This design was run with a modified .lib file in place of the original IHP SG13G2 PDK's. Gate delays, capacitances and power were changed (see the excerpt below), so these are not the results of the original IHP SG13G2. The PDK's .lef, .gds and wire RC files are unchanged.

## src/rtl/mux32_rr_sched_pkg.sv

```systemverilog
// Shared definitions for the MUX32 round-robin scheduler.
package mux32_rr_sched_pkg;
    localparam int N_CH  = 32;
    localparam int SEL_W = 5;

    typedef enum logic {
        ST_IDLE  = 1'b0,
        ST_GRANT = 1'b1
    } state_t;
endpackage

```

## src/rtl/mux32_rr_sched_pick.sv

```systemverilog
// Rotating-priority finder: first set request strictly after last_ptr, wrapping.
import mux32_rr_sched_pkg::*;

module rr_pick32 (
    input  logic [N_CH-1:0]  req,
    input  logic [SEL_W-1:0] last_ptr,
    output logic [SEL_W-1:0] idx,
    output logic             found
);
    logic [SEL_W-1:0] cand;

    // Walk from farthest to nearest so the nearest hit after last_ptr wins.
    always_comb begin
        idx   = '0;
        found = 1'b0;
        cand  = '0;
        for (int i = N_CH; i >= 1; i--) begin
            cand = last_ptr + SEL_W'(i);
            if (req[cand]) begin
                idx   = cand;
                found = 1'b1;
            end
        end
    end
endmodule

```

## src/rtl/mux32_rr_sched.sv

```systemverilog
// Round-robin owner of the MUX32 select; holds a grant until release or hold limit.
import mux32_rr_sched_pkg::*;

module mux32_rr_sched #(
    parameter int MAX_HOLD = 16,
    parameter int CNT_W    = 8
) (
    input  logic             clk,
    input  logic             rst,
    input  logic             enable,
    input  logic [N_CH-1:0]  req,
    input  logic             done,
    output logic [SEL_W-1:0] sel,
    output logic [N_CH-1:0]  grant,
    output logic             grant_valid,
    output logic             timeout
);
    localparam logic [CNT_W-1:0] HOLD_LAST = CNT_W'((MAX_HOLD == 0) ? 0 : MAX_HOLD - 1);
    localparam logic [N_CH-1:0]  ONE       = N_CH'(1);

    state_t           state, state_d;
    logic [CNT_W-1:0] cnt, cnt_d;
    logic [SEL_W-1:0] last_ptr, last_d, sel_d;
    logic [N_CH-1:0]  grant_d;
    logic             gv_d, timeout_d;
    logic [SEL_W-1:0] win_idx;
    logic             win_found;
    logic             hold_hit, owner_drop, release_now;

    rr_pick32 u_pick (
        .req      (req),
        .last_ptr (last_ptr),
        .idx      (win_idx),
        .found    (win_found)
    );

    assign hold_hit    = (MAX_HOLD != 0) && (cnt == HOLD_LAST);
    assign owner_drop  = !req[sel];
    assign release_now = done || owner_drop || hold_hit;

    // Next-state and next-output decode; timeout only flags a pure hold-limit release.
    always_comb begin
        state_d   = state;
        cnt_d     = cnt;
        last_d    = last_ptr;
        sel_d     = sel;
        grant_d   = grant;
        gv_d      = grant_valid;
        timeout_d = 1'b0;
        case (state)
            ST_IDLE: begin
                if (enable && win_found) begin
                    state_d = ST_GRANT;
                    sel_d   = win_idx;
                    grant_d = ONE << win_idx;
                    gv_d    = 1'b1;
                    cnt_d   = '0;
                end
            end
            ST_GRANT: begin
                if (release_now) begin
                    state_d   = ST_IDLE;
                    grant_d   = '0;
                    gv_d      = 1'b0;
                    last_d    = sel;
                    timeout_d = hold_hit && !done && !owner_drop;
                end else if (cnt != '1) begin
                    cnt_d = cnt + 1'b1;
                end
            end
            default: state_d = ST_IDLE;
        endcase
    end

    // State and registered outputs; reset lands the search start at channel 0.
    always_ff @(posedge clk or posedge rst) begin
        if (rst) begin
            state       <= ST_IDLE;
            cnt         <= '0;
            last_ptr    <= SEL_W'(N_CH - 1);
            sel         <= '0;
            grant       <= '0;
            grant_valid <= 1'b0;
            timeout     <= 1'b0;
        end else begin
            state       <= state_d;
            cnt         <= cnt_d;
            last_ptr    <= last_d;
            sel         <= sel_d;
            grant       <= grant_d;
            grant_valid <= gv_d;
            timeout     <= timeout_d;
        end
    end
endmodule

```

## config.mk

```make
export PLATFORM = ihp-sg13g2
export DESIGN_NAME = mux32_rr_sched
export DESIGN_NICKNAME = d
export VERILOG_FILES = /design/src/rtl/mux32_rr_sched_pkg.sv /design/src/rtl/mux32_rr_sched_pick.sv /design/src/rtl/mux32_rr_sched.sv
export SDC_FILE = /design/constraint.sdc
export NUM_CORES = 1
export LEC_CHECK = 0
export BUFFER_PORTS_ARGS = -buffer_cell sg13g2_buf_2
export CAP_MARGIN = 10
export CORE_MARGIN = 20
export CORE_UTILIZATION = 64
export CTS_BUF_LIST = sg13g2_buf_4 sg13g2_buf_8
export CTS_CLUSTER_DIAMETER = 100
export DETAILED_ROUTE_END_ITERATION = 8
export LIB_FILES = /design/modified/sg13g2_stdcell_typ_1p20V_25C.lib
export PLACE_DENSITY = 0.87
export SLEW_MARGIN = 20
export SYNTH_ARGS = -nofsm -noshare
export SYNTH_HDL_FRONTEND = slang
export SYNTH_SLANG_ARGS = --single-unit
```

## constraint.sdc

```tcl
create_clock -name clk -period 3.2 [get_ports clk]
set_input_delay 0.32 -clock clk [delete_from_list [all_inputs] [get_ports clk]]
set_output_delay 0.32 -clock clk [all_outputs]
set_load 0.005 [all_outputs]
```

## ihp-sg13g2_excerpts/config.mk

```make
# From ihp-sg13g2/config.mk (excerpt)
# A value set with ?= is a default, which the design's own settings replace.
export DONT_USE_CELLS += \
sg13g2_lgcp_1 \
sg13g2_sighold \
sg13g2_slgcp_1 \
sg13g2_dfrbp_2
export IO_PLACER_V ?= Metal2
export IO_PLACER_H ?= Metal3
export CORE_MARGIN ?= 17.5
export PLACE_DENSITY ?= 0.65
export MIN_ROUTING_LAYER    ?= Metal2
export MAX_ROUTING_LAYER    ?= Metal5
```

## ihp-sg13g2_excerpts/tech.lef

```lef
# From ihp-sg13g2/lef/sg13g2_tech.lef (excerpt)
LAYER Metal1
  TYPE ROUTING ;
  DIRECTION HORIZONTAL ;
  PITCH 0.42 ;
  WIDTH 0.16 ;
END Metal1
LAYER Metal2
  TYPE ROUTING ;
  DIRECTION VERTICAL ;
  PITCH 0.48 ;
  WIDTH 0.20 ;
END Metal2
LAYER Metal3
  TYPE ROUTING ;
  DIRECTION HORIZONTAL ;
  PITCH 0.42 ;
  WIDTH 0.20 ;
END Metal3
LAYER Metal4
  TYPE ROUTING ;
  DIRECTION VERTICAL ;
  PITCH 0.48 ;
  WIDTH 0.20 ;
END Metal4
LAYER Metal5
  TYPE ROUTING ;
  DIRECTION HORIZONTAL ;
  PITCH 0.42 ;
  WIDTH 0.20 ;
END Metal5
# From ihp-sg13g2/lef/sg13g2_stdcell.lef (excerpt)
SITE CoreSite
  CLASS CORE ;
  SIZE 0.48 BY 3.78 ;
END CoreSite
```

## ihp-sg13g2_excerpts/setRC.tcl

```tcl
# From ihp-sg13g2/setRC.tcl (excerpt)
# kohm/um and pF/um, for estimates until the routed wires are extracted.
set_layer_rc -layer Metal2 -resistance 2.53519E-03 -capacitance 1.69121E-04
set_layer_rc -layer Metal3 -resistance 1.54329E-03 -capacitance 1.82832E-04
set_layer_rc -layer Metal4 -resistance 6.31424E-04 -capacitance 1.66454E-04
set_layer_rc -layer Metal5 -resistance 6.84051E-04 -capacitance 8.57431E-05
set_wire_rc -signal -resistance 2.07259E-03 -capacitance 1.73072E-04
set_wire_rc -clock -resistance 2.48603E-03 -capacitance 1.44812E-04
```

## ihp-sg13g2_excerpts/modified/cells.lib

```liberty
/* modified .lib (not the original values) */
/* Excerpt of the modified library that the flow read. Cells: for some kinds of gate, the type with
   the most instances after synthesis of run 1. Some cells of the worst setup path after layout of
   run 1 are included. Some of that path's arcs have their delay table, with only the index points
   near the path's slews and loads. Of an arc's conditions, only those that set its delay on the
   path are kept. The other tables are samples, cut to their first index points. Other cells,
   attributes and tables are omitted. */
/* /design/modified/sg13g2_stdcell_typ_1p20V_25C.lib (modified) */
library (sg13g2_stdcell_typ_1p20V_25C) {
  delay_model : table_lookup;
  capacitive_load_unit (1,pf);
  leakage_power_unit : "1pW";
  time_unit : "1ns";
  voltage_unit : "1V";
  input_threshold_pct_fall : 50;
  input_threshold_pct_rise : 50;
  nom_voltage : 1.2;
  output_threshold_pct_fall : 50;
  output_threshold_pct_rise : 50;
  slew_lower_threshold_pct_fall : 20;
  slew_lower_threshold_pct_rise : 20;
  slew_upper_threshold_pct_fall : 80;
  slew_upper_threshold_pct_rise : 80;
  power_lut_template (POWER_7x7ds1) {
    variable_1 : input_transition_time;
    variable_2 : total_output_net_capacitance;
  }
  lu_table_template (TIMING_DELAY_7x7ds1) {
    variable_1 : input_net_transition;
    variable_2 : total_output_net_capacitance;
  }
  power_lut_template (passive_POWER_7x1ds1) {
    variable_1 : input_transition_time;
  }
  cell (sg13g2_a21oi_1) {
    area : 9.072;
    cell_leakage_power : 58.3833;
    pin (Y) {
      direction : "output";
      function : "!((A1*A2)+B1)";
      max_capacitance : 0.3;
    }
    pin (A1) {
      direction : "input";
      capacitance : 0.00325503;
    }
    pin (A2) {
      direction : "input";
      capacitance : 0.00329345;
    }
    pin (B1) {
      direction : "input";
      capacitance : 0.00310855;
    }
  }
  cell (sg13g2_a221oi_1) {
    area : 14.5152;
    pin (Y) {
      direction : "output";
      function : "!((A1*A2)+(B1*B2)+C1)";
      max_capacitance : 0.3;
      timing () {
        related_pin : "B2";
        timing_sense : negative_unate;
        timing_type : combinational;
        when : "(A1 * !A2 * B1 * !C1)";
        cell_rise (TIMING_DELAY_7x7ds1) {
          index_1 ("0.0186, 0.0966, 0.174");
          index_2 ("0.001, 0.0234");
          values ( \
            "0.0794286, 0.227106", \
            "0.100838, 0.249817", \
            "0.116542, 0.269612" \
          );
        }
      }
    }
    pin (A1) {
      direction : "input";
      capacitance : 0.00320387;
    }
    pin (A2) {
      direction : "input";
      capacitance : 0.00324267;
    }
    pin (B1) {
      direction : "input";
      capacitance : 0.00315849;
    }
    pin (B2) {
      direction : "input";
      capacitance : 0.00326224;
    }
    pin (C1) {
      direction : "input";
      capacitance : 0.00308437;
    }
  }
  cell (sg13g2_and2_1) {
    area : 9.072;
    cell_leakage_power : 122.473;
    pin (X) {
      direction : "output";
      function : "(A*B)";
      max_capacitance : 0.3;
      timing () {
        related_pin : "A";
        timing_sense : positive_unate;
        timing_type : combinational;
        cell_rise (TIMING_DELAY_7x7ds1) {
          index_1 ("0.0186, 0.0966");
          index_2 ("0.001, 0.0234, 0.039");
          values ( \
            "0.0570158, 0.116171, 0.153755", \
            "0.084699, 0.144691, 0.18221" \
          );
        }
      }
    }
    pin (A) {
      direction : "input";
      capacitance : 0.00264426;
    }
    pin (B) {
      direction : "input";
      capacitance : 0.00263756;
    }
  }
  cell (sg13g2_buf_1) {
    area : 7.2576;
    cell_leakage_power : 54.0553;
    pin (X) {
      direction : "output";
      function : "A";
      max_capacitance : 0.3;
    }
    pin (A) {
      direction : "input";
      capacitance : 0.00303294;
    }
  }
  cell (sg13g2_buf_8) {
    area : 23.5872;
    pin (X) {
      direction : "output";
      function : "A";
      max_capacitance : 2.4;
      timing () {
        related_pin : "A";
        timing_sense : positive_unate;
        timing_type : combinational;
        cell_rise (TIMING_DELAY_7x7ds1) {
          index_1 ("0.0186, 0.0966, 0.174");
          index_2 ("0.001, 0.1872");
          values ( \
            "0.0435789, 0.100395", \
            "0.0730692, 0.130802", \
            "0.0922553, 0.15152" \
          );
        }
      }
    }
    pin (A) {
      direction : "input";
      capacitance : 0.0114781;
    }
  }
  cell (sg13g2_dfrbpq_1) {
    area : 48.9888;
    cell_leakage_power : 495.201;
    pin (Q) {
      direction : "output";
      function : "IQ";
      max_capacitance : 0.3;
      timing () {
        related_pin : "CLK";
        timing_sense : non_unate;
        timing_type : rising_edge;
        cell_rise (TIMING_DELAY_7x7ds1) {
          index_1 ("0.0186, 0.0966");
          index_2 ("0.001, 0.0234");
          values ( \
            "0.159438, 0.225987", \
            "0.197761, 0.264896" \
          );
        }
      }
    }
    pin (CLK) {
      direction : "input";
      capacitance : 0.00288047;
      internal_power () {
        rise_power (passive_POWER_7x1ds1) {
          index_1 ("0.0186, 0.0966, 0.174");
          values ( \
            "0.0153551, 0.0148181, 0.0148548" \
          );
        }
      }
    }
    pin (D) {
      direction : "input";
      capacitance : 0.0014764;
    }
    pin (RESET_B) {
      direction : "input";
      capacitance : 0.00529013;
    }
    ff (IQ,IQN) {
      clear : "RESET_B'";
      clocked_on : "CLK";
      next_state : "D";
    }
  }
  cell (sg13g2_inv_1) {
    area : 5.4432;
    cell_leakage_power : 33.3917;
    pin (Y) {
      direction : "output";
      function : "!(A)";
      max_capacitance : 0.3;
      timing () {
        related_pin : "A";
        timing_sense : negative_unate;
        timing_type : combinational;
        cell_rise (TIMING_DELAY_7x7ds1) {
          index_1 ("0.0966, 0.174, 0.3294");
          index_2 ("0.001, 0.0234, 0.039");
          values ( \
            "0.0358501, 0.114641, 0.155108", \
            "0.0445134, 0.144927, 0.190113", \
            "0.055305, 0.191778, 0.248773" \
          );
        }
      }
    }
    pin (A) {
      direction : "input";
      capacitance : 0.0043872;
    }
  }
  cell (sg13g2_mux2_1) {
    area : 18.144;
    cell_leakage_power : 118.243;
    pin (X) {
      direction : "output";
      function : "(!S*A0)+(S*A1)";
      max_capacitance : 0.3;
      internal_power () {
        related_pin : "S";
        rise_power (POWER_7x7ds1) {
          index_1 ("0.0186, 0.0966, 0.174");
          index_2 ("0.001, 0.0234");
          values ( \
            "0.0114367, 0.0119163", \
            "0.0113216, 0.0117769", \
            "0.0112823, 0.0116484" \
          );
        }
      }
    }
    pin (A0) {
      direction : "input";
      capacitance : 0.00364252;
    }
    pin (A1) {
      direction : "input";
      capacitance : 0.00377884;
    }
    pin (S) {
      direction : "input";
      capacitance : 0.00661591;
    }
  }
  cell (sg13g2_mux4_1) {
    area : 38.1024;
    pin (X) {
      direction : "output";
      function : "(A0*(!S0*!S1))+(A1*(S0*!S1))+(A2*(!S0*S1))+(A3*(S0*S1))";
      max_capacitance : 0.3;
      timing () {
        related_pin : "A0";
        timing_sense : positive_unate;
        timing_type : combinational;
        cell_fall (TIMING_DELAY_7x7ds1) {
          index_1 ("0.0186, 0.0966, 0.174, 0.3294");
          index_2 ("0.001, 0.0234, 0.039");
          values ( \
            "0.201735, 0.301387, 0.351389", \
            "0.241917, 0.342056, 0.391516", \
            "0.273234, 0.374114, 0.423741", \
            "0.324075, 0.428042, 0.478346" \
          );
        }
      }
    }
    pin (A0) {
      direction : "input";
      capacitance : 0.00364494;
    }
    pin (A1) {
      direction : "input";
      capacitance : 0.00361526;
    }
    pin (A2) {
      direction : "input";
      capacitance : 0.00364318;
    }
    pin (A3) {
      direction : "input";
      capacitance : 0.00372408;
    }
    pin (S0) {
      direction : "input";
      capacitance : 0.0108059;
    }
    pin (S1) {
      direction : "input";
      capacitance : 0.00657365;
    }
  }
  cell (sg13g2_nand2_1) {
    area : 7.2576;
    cell_leakage_power : 43.0602;
    pin (Y) {
      direction : "output";
      function : "!(A*B)";
      max_capacitance : 0.3;
    }
    pin (A) {
      direction : "input";
      capacitance : 0.00303023;
    }
    pin (B) {
      direction : "input";
      capacitance : 0.00312703;
    }
  }
  cell (sg13g2_nand4_1) {
    area : 10.8864;
    pin (Y) {
      direction : "output";
      function : "!(A*B*C*D)";
      max_capacitance : 0.3;
      timing () {
        related_pin : "D";
        timing_sense : negative_unate;
        timing_type : combinational;
        cell_fall (TIMING_DELAY_7x7ds1) {
          index_1 ("0.0966, 0.174");
          index_2 ("0.001, 0.0234");
          values ( \
            "0.143608, 0.38278", \
            "0.16698, 0.413736" \
          );
        }
      }
    }
    pin (A) {
      direction : "input";
      capacitance : 0.00301458;
    }
    pin (B) {
      direction : "input";
      capacitance : 0.00316086;
    }
    pin (C) {
      direction : "input";
      capacitance : 0.00318052;
    }
    pin (D) {
      direction : "input";
      capacitance : 0.00314931;
    }
  }
  cell (sg13g2_nor2_1) {
    area : 7.2576;
    cell_leakage_power : 55.5587;
    pin (Y) {
      direction : "output";
      function : "!(A+B)";
      max_capacitance : 0.3;
      timing () {
        related_pin : "A";
        timing_sense : negative_unate;
        timing_type : combinational;
        cell_rise (TIMING_DELAY_7x7ds1) {
          index_1 ("0.0186, 0.0966, 0.174");
          index_2 ("0.001, 0.0234, 0.039");
          values ( \
            "0.0536933, 0.221334, 0.336251", \
            "0.0839816, 0.261171, 0.376475", \
            "0.100439, 0.295931, 0.412705" \
          );
        }
      }
    }
    pin (A) {
      direction : "input";
      capacitance : 0.00468265;
    }
    pin (B) {
      direction : "input";
      capacitance : 0.00449535;
    }
  }
  cell (sg13g2_o21ai_1) {
    area : 9.072;
    cell_leakage_power : 86.1152;
    pin (Y) {
      direction : "output";
      function : "!((A1+A2)*B1)";
      max_capacitance : 0.3;
      timing () {
        related_pin : "A2";
        timing_sense : negative_unate;
        timing_type : combinational;
        cell_rise (TIMING_DELAY_7x7ds1) {
          index_1 ("0.0186, 0.0966");
          index_2 ("0.001, 0.0234");
          values ( \
            "0.0485416, 0.179582", \
            "0.0729548, 0.209153" \
          );
        }
      }
      internal_power () {
        related_pin : "B1";
        rise_power (POWER_7x7ds1) {
          index_1 ("0.0186, 0.0966, 0.174");
          index_2 ("0.001, 0.0234, 0.039");
          values ( \
            "0.00182971, 0.00238457, 0.00237633", \
            "0.00166401, 0.00212956, 0.00217166", \
            "0.00182421, 0.00197327, 0.00212059" \
          );
        }
      }
    }
    pin (A1) {
      direction : "input";
      capacitance : 0.00438302;
    }
    pin (A2) {
      direction : "input";
      capacitance : 0.00434278;
    }
    pin (B1) {
      direction : "input";
      capacitance : 0.00417252;
    }
  }
  cell (sg13g2_or2_1) {
    area : 9.072;
    cell_leakage_power : 106.852;
    pin (X) {
      direction : "output";
      function : "(A+B)";
      max_capacitance : 0.3;
      timing () {
        related_pin : "A";
        timing_sense : positive_unate;
        timing_type : combinational;
        cell_rise (TIMING_DELAY_7x7ds1) {
          index_1 ("0.0186, 0.0966");
          index_2 ("0.001, 0.0234, 0.039");
          values ( \
            "0.0648217, 0.140692, 0.19064", \
            "0.10756, 0.184032, 0.234041" \
          );
        }
      }
    }
    pin (A) {
      direction : "input";
      capacitance : 0.00367844;
    }
    pin (B) {
      direction : "input";
      capacitance : 0.00342271;
    }
  }
  cell (sg13g2_xnor2_1) {
    area : 14.5152;
    cell_leakage_power : 194.767;
    pin (Y) {
      direction : "output";
      function : "!(A^B)";
      max_capacitance : 0.3;
      timing () {
        related_pin : "A";
        timing_sense : non_unate;
        timing_type : combinational;
        cell_rise (TIMING_DELAY_7x7ds1) {
          index_1 ("0.0186, 0.0966");
          index_2 ("0.001, 0.0234");
          values ( \
            "0.0511323, 0.17523", \
            "0.0770215, 0.205468" \
          );
        }
      }
    }
    pin (A) {
      direction : "input";
      capacitance : 0.00590288;
    }
    pin (B) {
      direction : "input";
      capacitance : 0.00534273;
    }
  }
}
```

Results with the modified .lib:
# After elaboration in Yosys (flattened, before gate mapping)
# Cells that the tools add are included.
[word_totals]
regBits = 53
input_bits = 36
out_inout_bits = 39
word_cells = 236
[classes]
add_sub_neg = 32
magnitude_cmp = 33
n_eq_ne = 6
n_shift = 1
muxes = 145
bitwise_logic = 1
reduce_logical = 11
[ops]
columns = ["operator", "count"]
rows = [
  ["$lt 5x6->1 const B", 33],
  ["$bmux 1 s5", 33],
  ["$mux 5", 32],
  ["$add 5x5->5 const B", 16],
  ["$mux 1", 71],
  ["$mux 32", 2],
  ["$pmux 32 s2", 1],
  ["$add 5x4->5 const B", 8],
  ["$shl 1x5->32 const A", 1],
  ["$mux 8", 3],
  ["$add 5x3->5 const B", 4],
  ["$pmux 8 s2", 1],
  ["$add 5x2->5 const B", 2],
  ["$add 8x1->8 const B", 1],
  ["$eq 8x4->1 const B", 1],
  ["$ne 8x8->1 const B", 1],
  ["$reduce_and 2->1", 3],
  ["$add 5x1->5 const B", 1],
  ["$ne 2x1->1 const B", 2],
  ["$ne 2x2->1 const B", 2],
  ["$pmux 1 s2", 2],
  ["$logic_and 1x1->1", 3],
  ["$reduce_and 3->1", 1],
  ["$logic_not 1->1", 2],
  ["2 further kinds", 3],
]

# Depth between registers and ports, before layout
# Gate-level depths: netlist of run 1.
[logic_depth]
depth_word = 37
ltp_mapped = 22

# By module
# Synthesis of run 1 repeated with hierarchy kept, for this count alone.
[unflattened]
hier_cells = 1048
hier_area_um2 = 15151.1
[by_module_without_submodules]
columns = ["mod", "instances", "cells_each", "area_each_um2", "seq_area_each_um2"]
rows = [
  ["rr_pick32", 1, 753, 10216.0, 0.0],
  ["mux32_rr_sched", 1, 295, 4935.1, 2596.4],
]

# Least setup slack after synthesis of run 1
# OpenSTA, ideal clock, no wires.
[synth_path]
path_kind = "register -> register"
start = "register last_ptr[1]"
end = "register grant[20]"
setup_time_ps = 127
arrival_ps = 2553
required_ps = 3073
slack_ps = 520
stages_incl_launch_ff = 18
synth_period_minus_slack_ps = 2680
path_cell_list = "dfrbpq_1 -> buf_16 -> buf_4 -> buf_8 -> mux4_1 -> buf_1 -> mux4_1 -> mux2_1 -> buf_2 -> inv_1 -> mux2_1 -> or2_1 -> nor4_1 -> a21oi_2 -> buf_8 -> or3_1 -> buf_1 -> o21ai_1"
[synth_between]
elab_chain_len = 37
word_cells_on_any_way = 165
classes_between = "31 x add/sub; 1 x eq/ne; 1 x shift; 130 x mux; 2 x reduce/logical"
[synth_lines]
columns = ["element", "line", "source"]
rows = [
  ["from (decl)", "mux32_rr_sched.sv:23", "logic [SEL_W-1:0] last_ptr, last_d, sel_d;"],
  ["from (signal assigned)", "mux32_rr_sched.sv:80", "last_ptr <= SEL_W'(N_CH - 1);"],
  ["from (signal assigned)", "mux32_rr_sched.sv:88", "last_ptr <= last_d;"],
  ["$add 5x5->5 or $bmux 1 s5 (tied branches)", "mux32_rr_sched_pick.sv:18, mux32_rr_sched_pick.sv:19", ""],
  ["$bmux 1 s5 or $mux 1 (tied branches)", "mux32_rr_sched_pick.sv:19", "if (req[cand]) begin"],
  ["$mux 1 (implied by the code) or $mux 5 (tied branches)", "mux32_rr_sched_pick.sv:19", ""],
  ["$mux 5 or $mux 1 (tied branches) (31 in series)", "mux32_rr_sched_pick.sv:19", ""],
  ["$shl 1x5->32 or $logic_and 1x1->1 (tied branches)", "mux32_rr_sched.sv:55, mux32_rr_sched.sv:52", ""],
  ["$mux 32 or $ne 2x2->1 (tied branches)", "-", ""],
  ["$pmux 32 s2 or $reduce_and 2->1 (tied branches)", "-", ""],
  ["to (signal assigned)", "mux32_rr_sched.sv:90", "grant <= grant_d;"],
  ["to (decl)", "mux32_rr_sched.sv:14", "output logic [N_CH-1:0] grant,"],
]
# Parallel ways exist; a longest one is shown, timed or not. The select of a mux whose other input is x is not followed.
# A chain may end at the register's enable or synchronous reset.

# Worst setup path after layout of run 1
[layout_path]
start = "register last_ptr[1]"
end = "register grant[30]"
# Same word-level chain as after synthesis.

# Use of the excerpt's cells after synthesis of run 1
[synth_cell_usage]
columns = ["cell_type", "count", "total_area_um2"]
rows = [
  ["nand2_1", 139, 1008.8],
  ["buf_1", 131, 950.7],
  ["mux2_1", 124, 2249.9],
  ["o21ai_1", 114, 1034.2],
  ["mux4_1", 87, 3314.9],
  ["nor2_1", 74, 537.1],
  ["a21oi_1", 66, 598.8],
  ["dfrbpq_1", 53, 2596.4],
  ["inv_1", 49, 266.7],
  ["and2_1", 43, 390.1],
  ["a221oi_1", 36, 522.5],
  ["xnor2_1", 28, 406.4],
  ["nand4_1", 22, 239.5],
  ["buf_8", 14, 330.2],
  ["or2_1", 14, 127.0],
  ["other types (23)", 348, 3795.7],
  ["all cells", 1342, 18369.0],
]

# Cell delays on the worst setup path of the routed design of run 1
# Extracted parasitics: loads include the wires, and delays are computed at the effective capacitance, not at the whole load.
[layout_launch]
path_kind = "register -> register"
launch_clock_arrival_ns = 0.1408
[layout_arcs]
columns = ["cell_type", "pins", "edge_in_out", "input_wire_delay_ns", "input_transition_ns", "load_pF", "cell_delay_ns"]
rows = [
  ["dfrbpq_1", "CLK->Q", "rise->rise", 0.0000, 0.0239, 0.0175, 0.2110],
  ["buf_8", "A->X", "rise->rise", 0.0001, 0.0803, 0.0639, 0.0851],
  ["buf_8", "A->X", "rise->rise", 0.0022, 0.0358, 0.0560, 0.0666],
  ["buf_4", "A->X", "rise->rise", 0.0010, 0.0314, 0.0955, 0.1192],
  ["mux4_1", "S0->X", "rise->fall", 0.0004, 0.0832, 0.0285, 0.4046],
  ["mux2_1", "A1->X", "fall->fall", 0.0011, 0.1423, 0.0265, 0.2864],
  ["mux4_1", "A0->X", "fall->fall", 0.0004, 0.1270, 0.0173, 0.3269],
  ["inv_1", "A->Y", "fall->rise", 0.0005, 0.1096, 0.0086, 0.0654],
  ["and2_1", "A->X", "rise->rise", 0.0000, 0.0519, 0.0064, 0.0832],
  ["o21ai_1", "B1->Y", "rise->fall", 0.0001, 0.0355, 0.0060, 0.0475],
  ["a221oi_1", "B2->Y", "fall->rise", 0.0001, 0.0514, 0.0111, 0.1552],
  ["nand4_1", "D->Y", "rise->fall", 0.0002, 0.1495, 0.0044, 0.1964],
  ["nand4_1", "B->Y", "fall->rise", 0.0000, 0.1685, 0.0049, 0.1206],
  ["buf_1", "A->X", "rise->rise", 0.0000, 0.0879, 0.0133, 0.0901],
  ["nand3b_1", "C->Y", "rise->fall", 0.0003, 0.0496, 0.0210, 0.2556],
  ["nand3b_1", "A_N->Y", "fall->fall", 0.0002, 0.2581, 0.0089, 0.2519],
  ["buf_1", "A->X", "fall->fall", 0.0001, 0.1335, 0.0245, 0.1207],
  ["o21ai_1", "A2->Y", "fall->rise", 0.0002, 0.0647, 0.0125, 0.1319],
]
[layout_capture]
arrival_ns = 3.1660
required_ns = 3.1922
slack_ns = 0.0262

Results with the modified .lib:
==> results of run 1 <==
==> worst max-delay path, stage by stage (launching register included) <==
cell and delay [ns]:
dfrbpq_1 0.21, buf_8 0.09, buf_8 0.07, buf_4 0.12
mux4_1 0.40, mux2_1 0.29, mux4_1 0.33, inv_1 0.07
and2_1 0.08, o21ai_1 0.05, a221oi_1 0.16, nand4_1 0.20
nand4_1 0.12, buf_1 0.09, nand3b_1 0.26, nand3b_1 0.25
buf_1 0.12, o21ai_1 0.13
==> registers in the layout, indices dropped and copies added, names as in the netlist <==
signal,count
grant,32
cnt,8
last_ptr,5
sel,5
grant_valid,1
state,1
timeout,1
==> logic make-up (layout without fill, tap and decap cells) <==
family | after synthesis | after routing | share of synthesized area, %
DFF | 53 | 53 | 14.1
buffers and inverters | 273 | 446 | 13.1
muxes | 212 | 212 | 30.4
xor gates and xnor gates | 28 | 28 | 2.21
and+or+nand+nor | 485 | 485 | 23.7
AOI/OAI and AO/OA | 291 | 291 | 16.4
==> synthesized netlist by cell type (14+ instances only) <==
library cell,n
dfrbpq_1,53
buf_2,56
a21oi_1,66
and2_1,43
or2_1,14
inv_1,49
nand4_1,22
buf_4,21
a21o_1,26
xnor2_1,28
nand3b_1,19
mux2_1,124
o21ai_1,114
nand2_1,139
a22oi_1,48
nand2b_1,33
buf_1,131
nor2_1,74
mux4_1,87
nand3_1,52
a221oi_1,36
nor3_1,19
buf_8,14
==> stage by stage <==
| step | worst slack, ns | cells | TNS (ns) | hold slack, ns | instance area [um^2] |
|---|---|---|---|---|---|
| 3_5_place_dp | 0.00685 | 1471 | 0 | 0.298 | 19100 |
| 5_1_grt | -0.0623 | 1515 | -0.325 | 0.327 | 19700 |
| 2_1_floorplan | 0.520 | 1342 | 0 | 0.286 | 18400 |
| 4_1_cts | 0.00671 | 1483 | 0 | 0.306 | 19400 |
| 3_3_place_gp | 0.0852 | 1471 | 0 | 0.292 | 19100 |
| 6_report | 0.0262 | 1515 | 0 | 0.302 | 19700 |
==> what timing repair did <==
action / 4_1_cts / 5_1_grt
endpoints found under the setup margin: 6 / 39
endpoints found under the hold margin: 0 / 0
gates resized for setup: 2 / 19
pin swaps: 0 / 14
setup buffers: 0 / 32
hold buffers: 0 / 0
==> worst paths after layout <==
path | endpoint
max | grant[30]
min | grant[8]
max reg2reg | grant[30]
min reg2reg | grant[8]
max in group asynchronous | grant[26]
min in group asynchronous | grant[11]
==> cells in the final DEF (no fill, tap or decap), types with 5 or more instances in the layout <==
cell type | netlist | layout
nor2_2 | 4 | 7
mux4_1 | 87 | 87
a21oi_1 | 66 | 66
a221oi_1 | 36 | 36
a21o_1 | 26 | 26
buf_8 | 14 | 17
nand3b_1 | 19 | 19
buf_2 | 56 | 113
nor3_2 | 2 | 5
nand2_2 | 2 | 6
buf_1 | 131 | 252
dfrbpq_1 | 53 | 52
nand2_1 | 139 | 135
and4_1 | 10 | 10
mux2_1 | 124 | 120
and3_1 | 12 | 12
nand2b_1 | 33 | 33
nor4_1 | 12 | 11
or2_1 | 14 | 12
nor2b_1 | 10 | 10
inv_1 | 49 | 52
nand3_1 | 52 | 52
mux2_2 | 1 | 5
nand4_1 | 22 | 22
a22oi_1 | 48 | 48
nor2_1 | 74 | 71
o21ai_1 | 114 | 114
xnor2_1 | 28 | 28
or3_1 | 10 | 10
and2_1 | 43 | 42
buf_4 | 21 | 11
nor3_1 | 19 | 16
==> routing by layer <==
layer | global-route usage, % | up-vias | routed length, um
Metal5 | 0.126 | - | 975
Metal4 | 5.16 | 156 | 11500
Metal3 | 23.1 | 1467 | 22500
Metal2 | 37.4 | 5656 | 21800
Metal1 | - | 5281 | -
==> final cells by class <==
| cell class | instances | area share [%] |
|---|---|---|
| multi-input combinational | 1016 | 68.1 |
| timing repair buffer | 384 | 16.2 |
| sequential | 53 | 13.2 |
| inverter | 50 | 1.39 |
| clock buffer | 9 | 1.08 |
| clock inverter | 3 | 0.0827 |
==> flow_summary.yaml, run 1 <==
status:
  status: "complete, no violations"
floorplan:
  row_count: 44
  core-area_um2: 28100
  die_h_um: 209
  start_util_pct: 65.4
  fp.dieArea_um2: 43900
  die_x_um: 209
  io_pins: 75
  tap_cells: 0
critical_path:
  reg2reg_depth: 17
  crit_start: "last_ptr[1]"
  reg2reg_setup_slack_ns: 0.03
  critPathArrivalTime_ns: 3.17
  worst_ep_required_time_ns: 3.19
  worst_setup_path_start_kind: "flip-flop"
  setup.worst_path.end_class: "flip-flop"
  r2r-start: "last_ptr[1]"
  cp_max_fo: 8
  crit_type: "flip-flop to flip-flop"
route:
  detail-route-antenna-nets: 0
  vias_per_cell: 8.29
  drc: 0
  firstDrtPassIters: 5
  drt_iter0_drc: 1671
  dr_total_vias: 12600
  wire_per_inst_um: 37.5
  finalWirelength_um: 56700
yosys:
  synth_cell_types: 38
  synth_area_leaders: "mux4_1 (18%), dfrbpq_1 (14%), mux2_1 (12%), o21ai_1 (5.6%), nand2_1 (5.5%)"
  syn_nets: 1378
  synth_warnings: 1
  syn_area_um2: 18400
  ys.flop_type: "dfrbpq_1"
  synth_largest_area_cell: "mux4_1"
  synth_cells: 1342
  syn_area_per_cell_um2: 13.7
  yosysSeqAreaShare_pct: 14.1
  ys_seq_elements: 53
  yosysTopAreaCellShare_pct: 18.0
clock_tree:
  clockRootBuffer: "buf_8"
  path_clk_slew_ns: 0.03
  clk_latency_ns: 0.14
  cts_max_level: 3
  cts.sinks: 53
  cts_tree: "done"
  clockBufferDepth: 2
  cts_made_buffers: 9
layout:
  layout.nets: 1550
  antenna_cells: 0
  seq_area_um2: 2600
  areaGrowthSynthToFinish_pct: 7.43
  utilization_pct: 70.2
  drive_above_1_share_pct: 11.6
  fill_cells: 1254
  multi_input_area_um2: 13400
timing:
  drv_fanout: 0
  drv_slew: 0
  period_share_pct: 99.2
  setup_viol: 0
  slew_headroom_pct: 82.7
  min_period_ns: 3.17
  fmax_ghz: 0.315
  worstMarginPinSlew_ns: 0.434
  fin_skew_ns: 0.00347
  final_hold_viol_count: 0
global_route:
  grt.total_usage_pct: 15.9
  grt-ovfl-total: 0
  grt_max_degree: 9
  antenna_found_initial: 0
  grt_pass1_wl_um: 81000
  grt_pass1_vias: 11100
placed_design:
  gp_congestion: 0.737
  io_buffer_count: 74
  dp_hpwl_um: 45300
hold_path:
  hp-class: "flip-flop to flip-flop"
  worst_hold_startpoint: "grant[8]"
  hold_depth: 2
job:
  drv_cap: 0
Power of run 1 is not shown: default switching activity piles up to over one toggle a cycle in this logic, so the estimate is an artifact.
==> inputs of run 2 (changes only) <==
--- a/config.mk
+++ b/config.mk
@@ -8,12 +8,13 @@
 export BUFFER_PORTS_ARGS = -buffer_cell sg13g2_buf_2
 export CAP_MARGIN = 10
 export CORE_MARGIN = 20
-export CORE_UTILIZATION = 64
-export CTS_BUF_LIST = sg13g2_buf_4 sg13g2_buf_8
+export CORE_UTILIZATION = 35
+export CTS_BUF_LIST = sg13g2_buf_8 sg13g2_buf_16
 export CTS_CLUSTER_DIAMETER = 100
 export DETAILED_ROUTE_END_ITERATION = 8
 export LIB_FILES = /design/modified/sg13g2_stdcell_typ_1p20V_25C.lib
-export PLACE_DENSITY = 0.87
+export MAX_ROUTING_LAYER = Metal4
+export PLACE_DENSITY = 0.54
 export SLEW_MARGIN = 20
 export SYNTH_ARGS = -nofsm -noshare
 export SYNTH_HDL_FRONTEND = slang
Results with the modified .lib:
==> run 2 against run 1 <==
Compared with the run above: cell area increased by 1.8%; via count decreased by 8.6%; cell count increased by 2.0%; fmax is 4.4% higher; core utilization down 31 points; register-to-register slack improved by 0.13 ns; critical endpoint is now grant[5]; largest cell class unchanged.
==> flow_summary.yaml, run 2 (synthesis results as in run 1) <==
clock_tree:
  clockRootBuffer: "buf_8"
  cts.sinks: 53
  path_clk_slew_ns: 0.02
  cts_tree: "done"
  clk_latency_ns: 0.14
  cts_max_level: 3
  cts_made_buffers: 9
  clockBufferDepth: 2
floorplan:
  die_h_um: 269
  fp.dieArea_um2: 72400
  core-area_um2: 51000
  io_pins: 75
  start_util_pct: 36.1
  tap_cells: 0
  row_count: 59
  die_x_um: 269
critical_path:
  critPathArrivalTime_ns: 3.05
  worst_setup_path_start_kind: "flip-flop"
  cp_slowest_cell: "nand4_1"
  cp_max_fo: 8
  rr_endpoint: "grant[5]"
  crit_chain: "buf_8, buf_8, buf_1, inv_1, buf_1, mux2_1, nand2b_1, nand4_1, buf_1, or2_1, a21oi_1, nor2b_1, nor4_2, a21oi_2, buf_1, or3_1, o21ai_1"
  max_stage_delay_ns: 0.41
  crit_path_frequent_cell: "buf_1"
  setup.worst_path.end_class: "flip-flop"
  r2r-start: "last_ptr[0]"
  crit_type: "flip-flop to flip-flop"
  reg2reg_setup_slack_ns: 0.16
  worst_ep_required_time_ns: 3.21
  reg2reg_depth: 17
timing:
  drv_slew: 0
  setup_viol: 0
  fmax_ghz: 0.329
  worstMarginPinSlew_ns: 0.446
  fin_skew_ns: 0.00220
  slew_headroom_pct: 82.2
  min_period_ns: 3.04
  final_hold_viol_count: 0
  drv_fanout: 0
  fin_hold_ws_ns: 0.297
  period_share_pct: 95.0
global_route:
  grt.total_usage_pct: 14.3
  antenna_found_initial: 0
  grt_max_degree: 9
  grt-ovfl-total: 0
  grt_pass1_wl_um: 86200
  grt_pass1_vias: 11500
route:
  drc: 0
  finalWirelength_um: 59100
  drt_iter0_drc: 894
  wire_per_inst_um: 38.2
  vias_per_cell: 7.43
  firstDrtPassIters: 4
  dr_total_vias: 11500
  detail-route-antenna-nets: 0
hold_path:
  min_to: "grant[6]"
  hold_depth: 2
  worst_hold_startpoint: "grant[6]"
  hp-class: "flip-flop to flip-flop"
layout:
  antenna_cells: 0
  fill_cells: 3340
  top_register: "grant"
  layout.nets: 1581
  layout_common_cells: "buf_1 (264), nand2_1 (137), buf_2 (129)"
  final_common_cell: "buf_1"
  areaGrowthSynthToFinish_pct: 9.36
  reg.largest.list: "grant: 32 flops, cnt: 8 flops"
  drive_above_1_share_pct: 12.5
  largest_reg_flops: 32
placed_design:
  io_buffer_count: 74
  dp_hpwl_um: 50000
  gp_congestion: 0.773
job:
  drv_cap: 0
status:
  status: "complete, no violations"
-- run 2: cell count changes in the layout (fill, tap and decap cells not counted), sizes merged --
cell and delta:
buf +31
-- run 2: stage by stage --
step | cells | setup WS (ns) | TNS [ns] | util [%] | cell area [um^2]
floorplan | 1342 | 0.520 | 0 | - | 18400
global placement | 1516 | -0.0543 | -0.480 | 38.5 | 19600
detailed placement | 1516 | -0.0612 | -0.806 | 38.5 | 19600
CTS | 1528 | 0.0330 | 0 | 38.9 | 19800
global route | 1546 | -0.0179 | -0.0512 | 39.4 | 20100
finish | 1546 | 0.159 | 0 | 39.4 | 20100
-- run 2: final cells by class --
class                   count  area [um^2]  area share, %
clock buffers               9          212           1.06
clock inverters             3         16.3         0.0813
flip-flops and latches     53         2600           12.9
inverters                  50          276           1.37
multi-input cells        1016        13400           66.9
repair buffers            415         3540           17.6
-- run 2: worst max path at each step --
stage,startpoint,end,slack (ns),cells after the start
after global placement,last_ptr[1],sel[4],-0.05,14
after global routing,last_ptr[0],grant[27],-0.02,19
after floorplan,last_ptr[1],grant[20],0.52,17
final,last_ptr[0],grant[5],0.16,17
after CTS,last_ptr[1],sel[4],0.03,14
after detailed placement,last_ptr[1],sel[4],-0.06,14
-- run 2: metal layers --
layer | GRT usage (%) | wire [um] | up-vias
Metal2 | 23.5 | 26400 | 5599
Metal4 | 0.843 | 4390 | 0
Metal1 | - | - | 5342
Metal3 | 17.7 | 28300 | 543
Metal5 | - | 0 | -
-- run 2: critical path: cells and delay by family (launching register included) --
family / cells / cell delay [ns]
buffers and inverters: 7 / 0.82
multiplexers: 1 / 0.31
AND/OR/NAND/NOR: 6 / 1.26
flip-flops: 1 / 0.20
AO/OA/AOI/OAI: 3 / 0.34
-- run 2: what timing repair did --
item,in CTS,in global routing
resized for setup,1,19
hold buffers,0,0
setup endpoints to repair,36,43
pin swaps,0,11
setup buffers,0,18
Power of run 2 is left out for the same reason.
==> inputs of run 3 (changes only) <==
--- a/config.mk
+++ b/config.mk
@@ -14,7 +14,6 @@
 export DETAILED_ROUTE_END_ITERATION = 8
 export LIB_FILES = /design/modified/sg13g2_stdcell_typ_1p20V_25C.lib
 export MAX_ROUTING_LAYER = Metal4
-export PLACE_DENSITY = 0.54
 export SLEW_MARGIN = 20
 export SYNTH_ARGS = -nofsm -noshare
 export SYNTH_HDL_FRONTEND = slang
Results with the modified .lib:
==> run 3 against run 2 <==
Compared with the run above: cell area down 1.1%; clock skew up 0.0012 ns; non-clock buffer count is 18 lower; critical endpoint is now sel[4]; register-to-register slack got worse by 0.02 ns.
==> flow_summary.yaml, run 3 (synthesis results as in run 1) <==
floorplan:
  row_count: 59
  tap_cells: 0
  die_x_um: 269
  start_util_pct: 36.1
  io_pins: 75
  fp.dieArea_um2: 72400
  die_h_um: 269
  core-area_um2: 51000
critical_path:
  setup.worst_path.end_class: "flip-flop"
  reg2reg_depth: 17
  crit_buf_inv: 10
  critical_path.top_delay_family: "multiplexers"
  crit_type: "flip-flop to flip-flop"
  rr_endpoint: "sel[4]"
  worst_ep_required_time_ns: 3.23
  max_stage_delay_ns: 0.37
  worst_setup_path_start_kind: "flip-flop"
  reg2reg_setup_slack_ns: 0.14
  crit_path_frequent_cell: "buf_1"
  critPathArrivalTime_ns: 3.09
  r2r-start: "last_ptr[3]"
  cp_slowest_cell: "mux4_1"
  cp_max_fo: 8
  crit_chain: "buf_1, buf_1, mux4_1, mux2_1, mux4_1, buf_1, buf_1, buf_1, buf_1, buf_1, nor4_1, and4_1, a21o_1, buf_1, buf_1, mux2_1, inv_1"
global_route:
  grt_max_degree: 9
  antenna_found_initial: 0
  grt_pass1_wl_um: 82300
  grt-ovfl-total: 0
  grt.total_usage_pct: 13.5
  grt_pass1_vias: 11100
placed_design:
  gp_congestion: 0.814
  dp_hpwl_um: 47100
  dp.cells: 1484
  placed_area_um2: 19300
  place_ws_ns: -0.170
  io_buffer_count: 74
clock_tree:
  clockBufferDepth: 2
  cts_max_level: 3
  postCtsHoldBufs: 0
  path_clk_slew_ns: 0.02
  cts.sinks: 53
  cts_tree: "done"
  clockRootBuffer: "buf_8"
  cts_made_buffers: 9
  clk_latency_ns: 0.15
timing:
  setup_slack_ns: 0.135
  setup_viol: 0
  worstMarginPinSlew_ns: 0.457
  period_share_pct: 95.8
  final_hold_viol_count: 0
  slew_headroom_pct: 81.8
  min_period_ns: 3.06
  drv_fanout: 0
  fin_skew_ns: 0.00340
  fmax_ghz: 0.326
  drv_slew: 0
layout:
  drive_above_1_share_pct: 11.5
  areaGrowthSynthToFinish_pct: 8.20
  layout_common_cells: "buf_1 (258), nand2_1 (136), mux2_1 (122)"
  reg.largest.list: "grant: 32 flops, cnt: 8 flops"
  largest_reg_flops: 32
  layout.nets: 1563
  utilization_pct: 39.0
  final_common_cell: "buf_1"
  stdcell_area_um2: 19900
  antenna_cells: 0
  final_cell_count_no_fill: 1528
  top_register: "grant"
route:
  detail-route-antenna-nets: 0
  dr_total_vias: 11700
  firstDrtPassIters: 5
  vias_per_cell: 7.63
  drt_iter0_drc: 1143
  wire_per_inst_um: 36.7
  drc: 0
  wl_metal3_um: 25200
  wl_metal4_um: 5930
  finalWirelength_um: 56100
  wl_metal2_um: 25000
hold_path:
  worst_hold_startpoint: "grant[22]"
  min_to: "grant[22]"
  hp-class: "flip-flop to flip-flop"
  hold_depth: 2
job:
  drv_cap: 0
status:
  status: "complete, no violations"
==> run 3: repair_timing <==
item	CTS	global route
pin swaps	1	12
gates resized for setup	0	13
endpoints found under the hold margin	0	0
gates cloned	0	0
setup buffers	3	29
endpoints found under the setup margin	12	44
==> run 3: final cells by class <==
| class | count | area, um^2 |
|---|---|---|
| Multi-Input combinational cell | 1016 | 13400 |
| Inverter | 50 | 274 |
| Sequential cell | 53 | 2600 |
| Clock buffer | 9 | 212 |
| Timing Repair Buffer | 397 | 3380 |
| Clock inverter | 3 | 16.3 |
| Fill cell | 3297 | 31100 |
==> run 3: worst max path at each step <==
stage	startpoint	endpoint	slack [ns]	depth (start not counted)
after floorplan	last_ptr[1]	grant[20]	0.52	17
after global placement	last_ptr[3]	grant[15]	-0.19	16
after detailed placement	last_ptr[3]	grant[14]	-0.17	16
after CTS	last_ptr[3]	grant[0]	0.03	18
after global routing	last_ptr[0]	grant[3]	-0.0002	18
final	last_ptr[3]	sel[4]	0.14	17
==> run 3: per-stage QoR <==
| stage | setup TNS, ns | hold slack, ns |
|---|---|---|
| after floorplan | 0 | 0.286 |
| after global placement | -1.04 | 0.292 |
| after global routing | -0.000189 | 0.320 |
| after detailed placement | -0.817 | 0.298 |
| after CTS | 0 | 0.305 |
| final | 0 | 0.301 |
==> run 3: worst reg2reg max path, delay by kind of cell, from the launching register on <==
kind / cells / stage delay (ns)
multiplexers: 4 / 1.18
buffers and inverters: 10 / 0.95
AND/OR/NAND/NOR: 2 / 0.45
flip-flops: 1 / 0.25
AO/OA/AOI/OAI: 1 / 0.12
==> run 3: layer usage <==
layer | GRT usage (%) | part of all wire [%] | vias up
Metal1 | - | - | 5307
Metal2 | 23.6 | 45 | 5582
Metal3 | 15.7 | 45 | 763
Metal4 | 0.790 | 11 | 0
Metal5 | - | 0 | -
Power of run 3 is left out for the same reason.
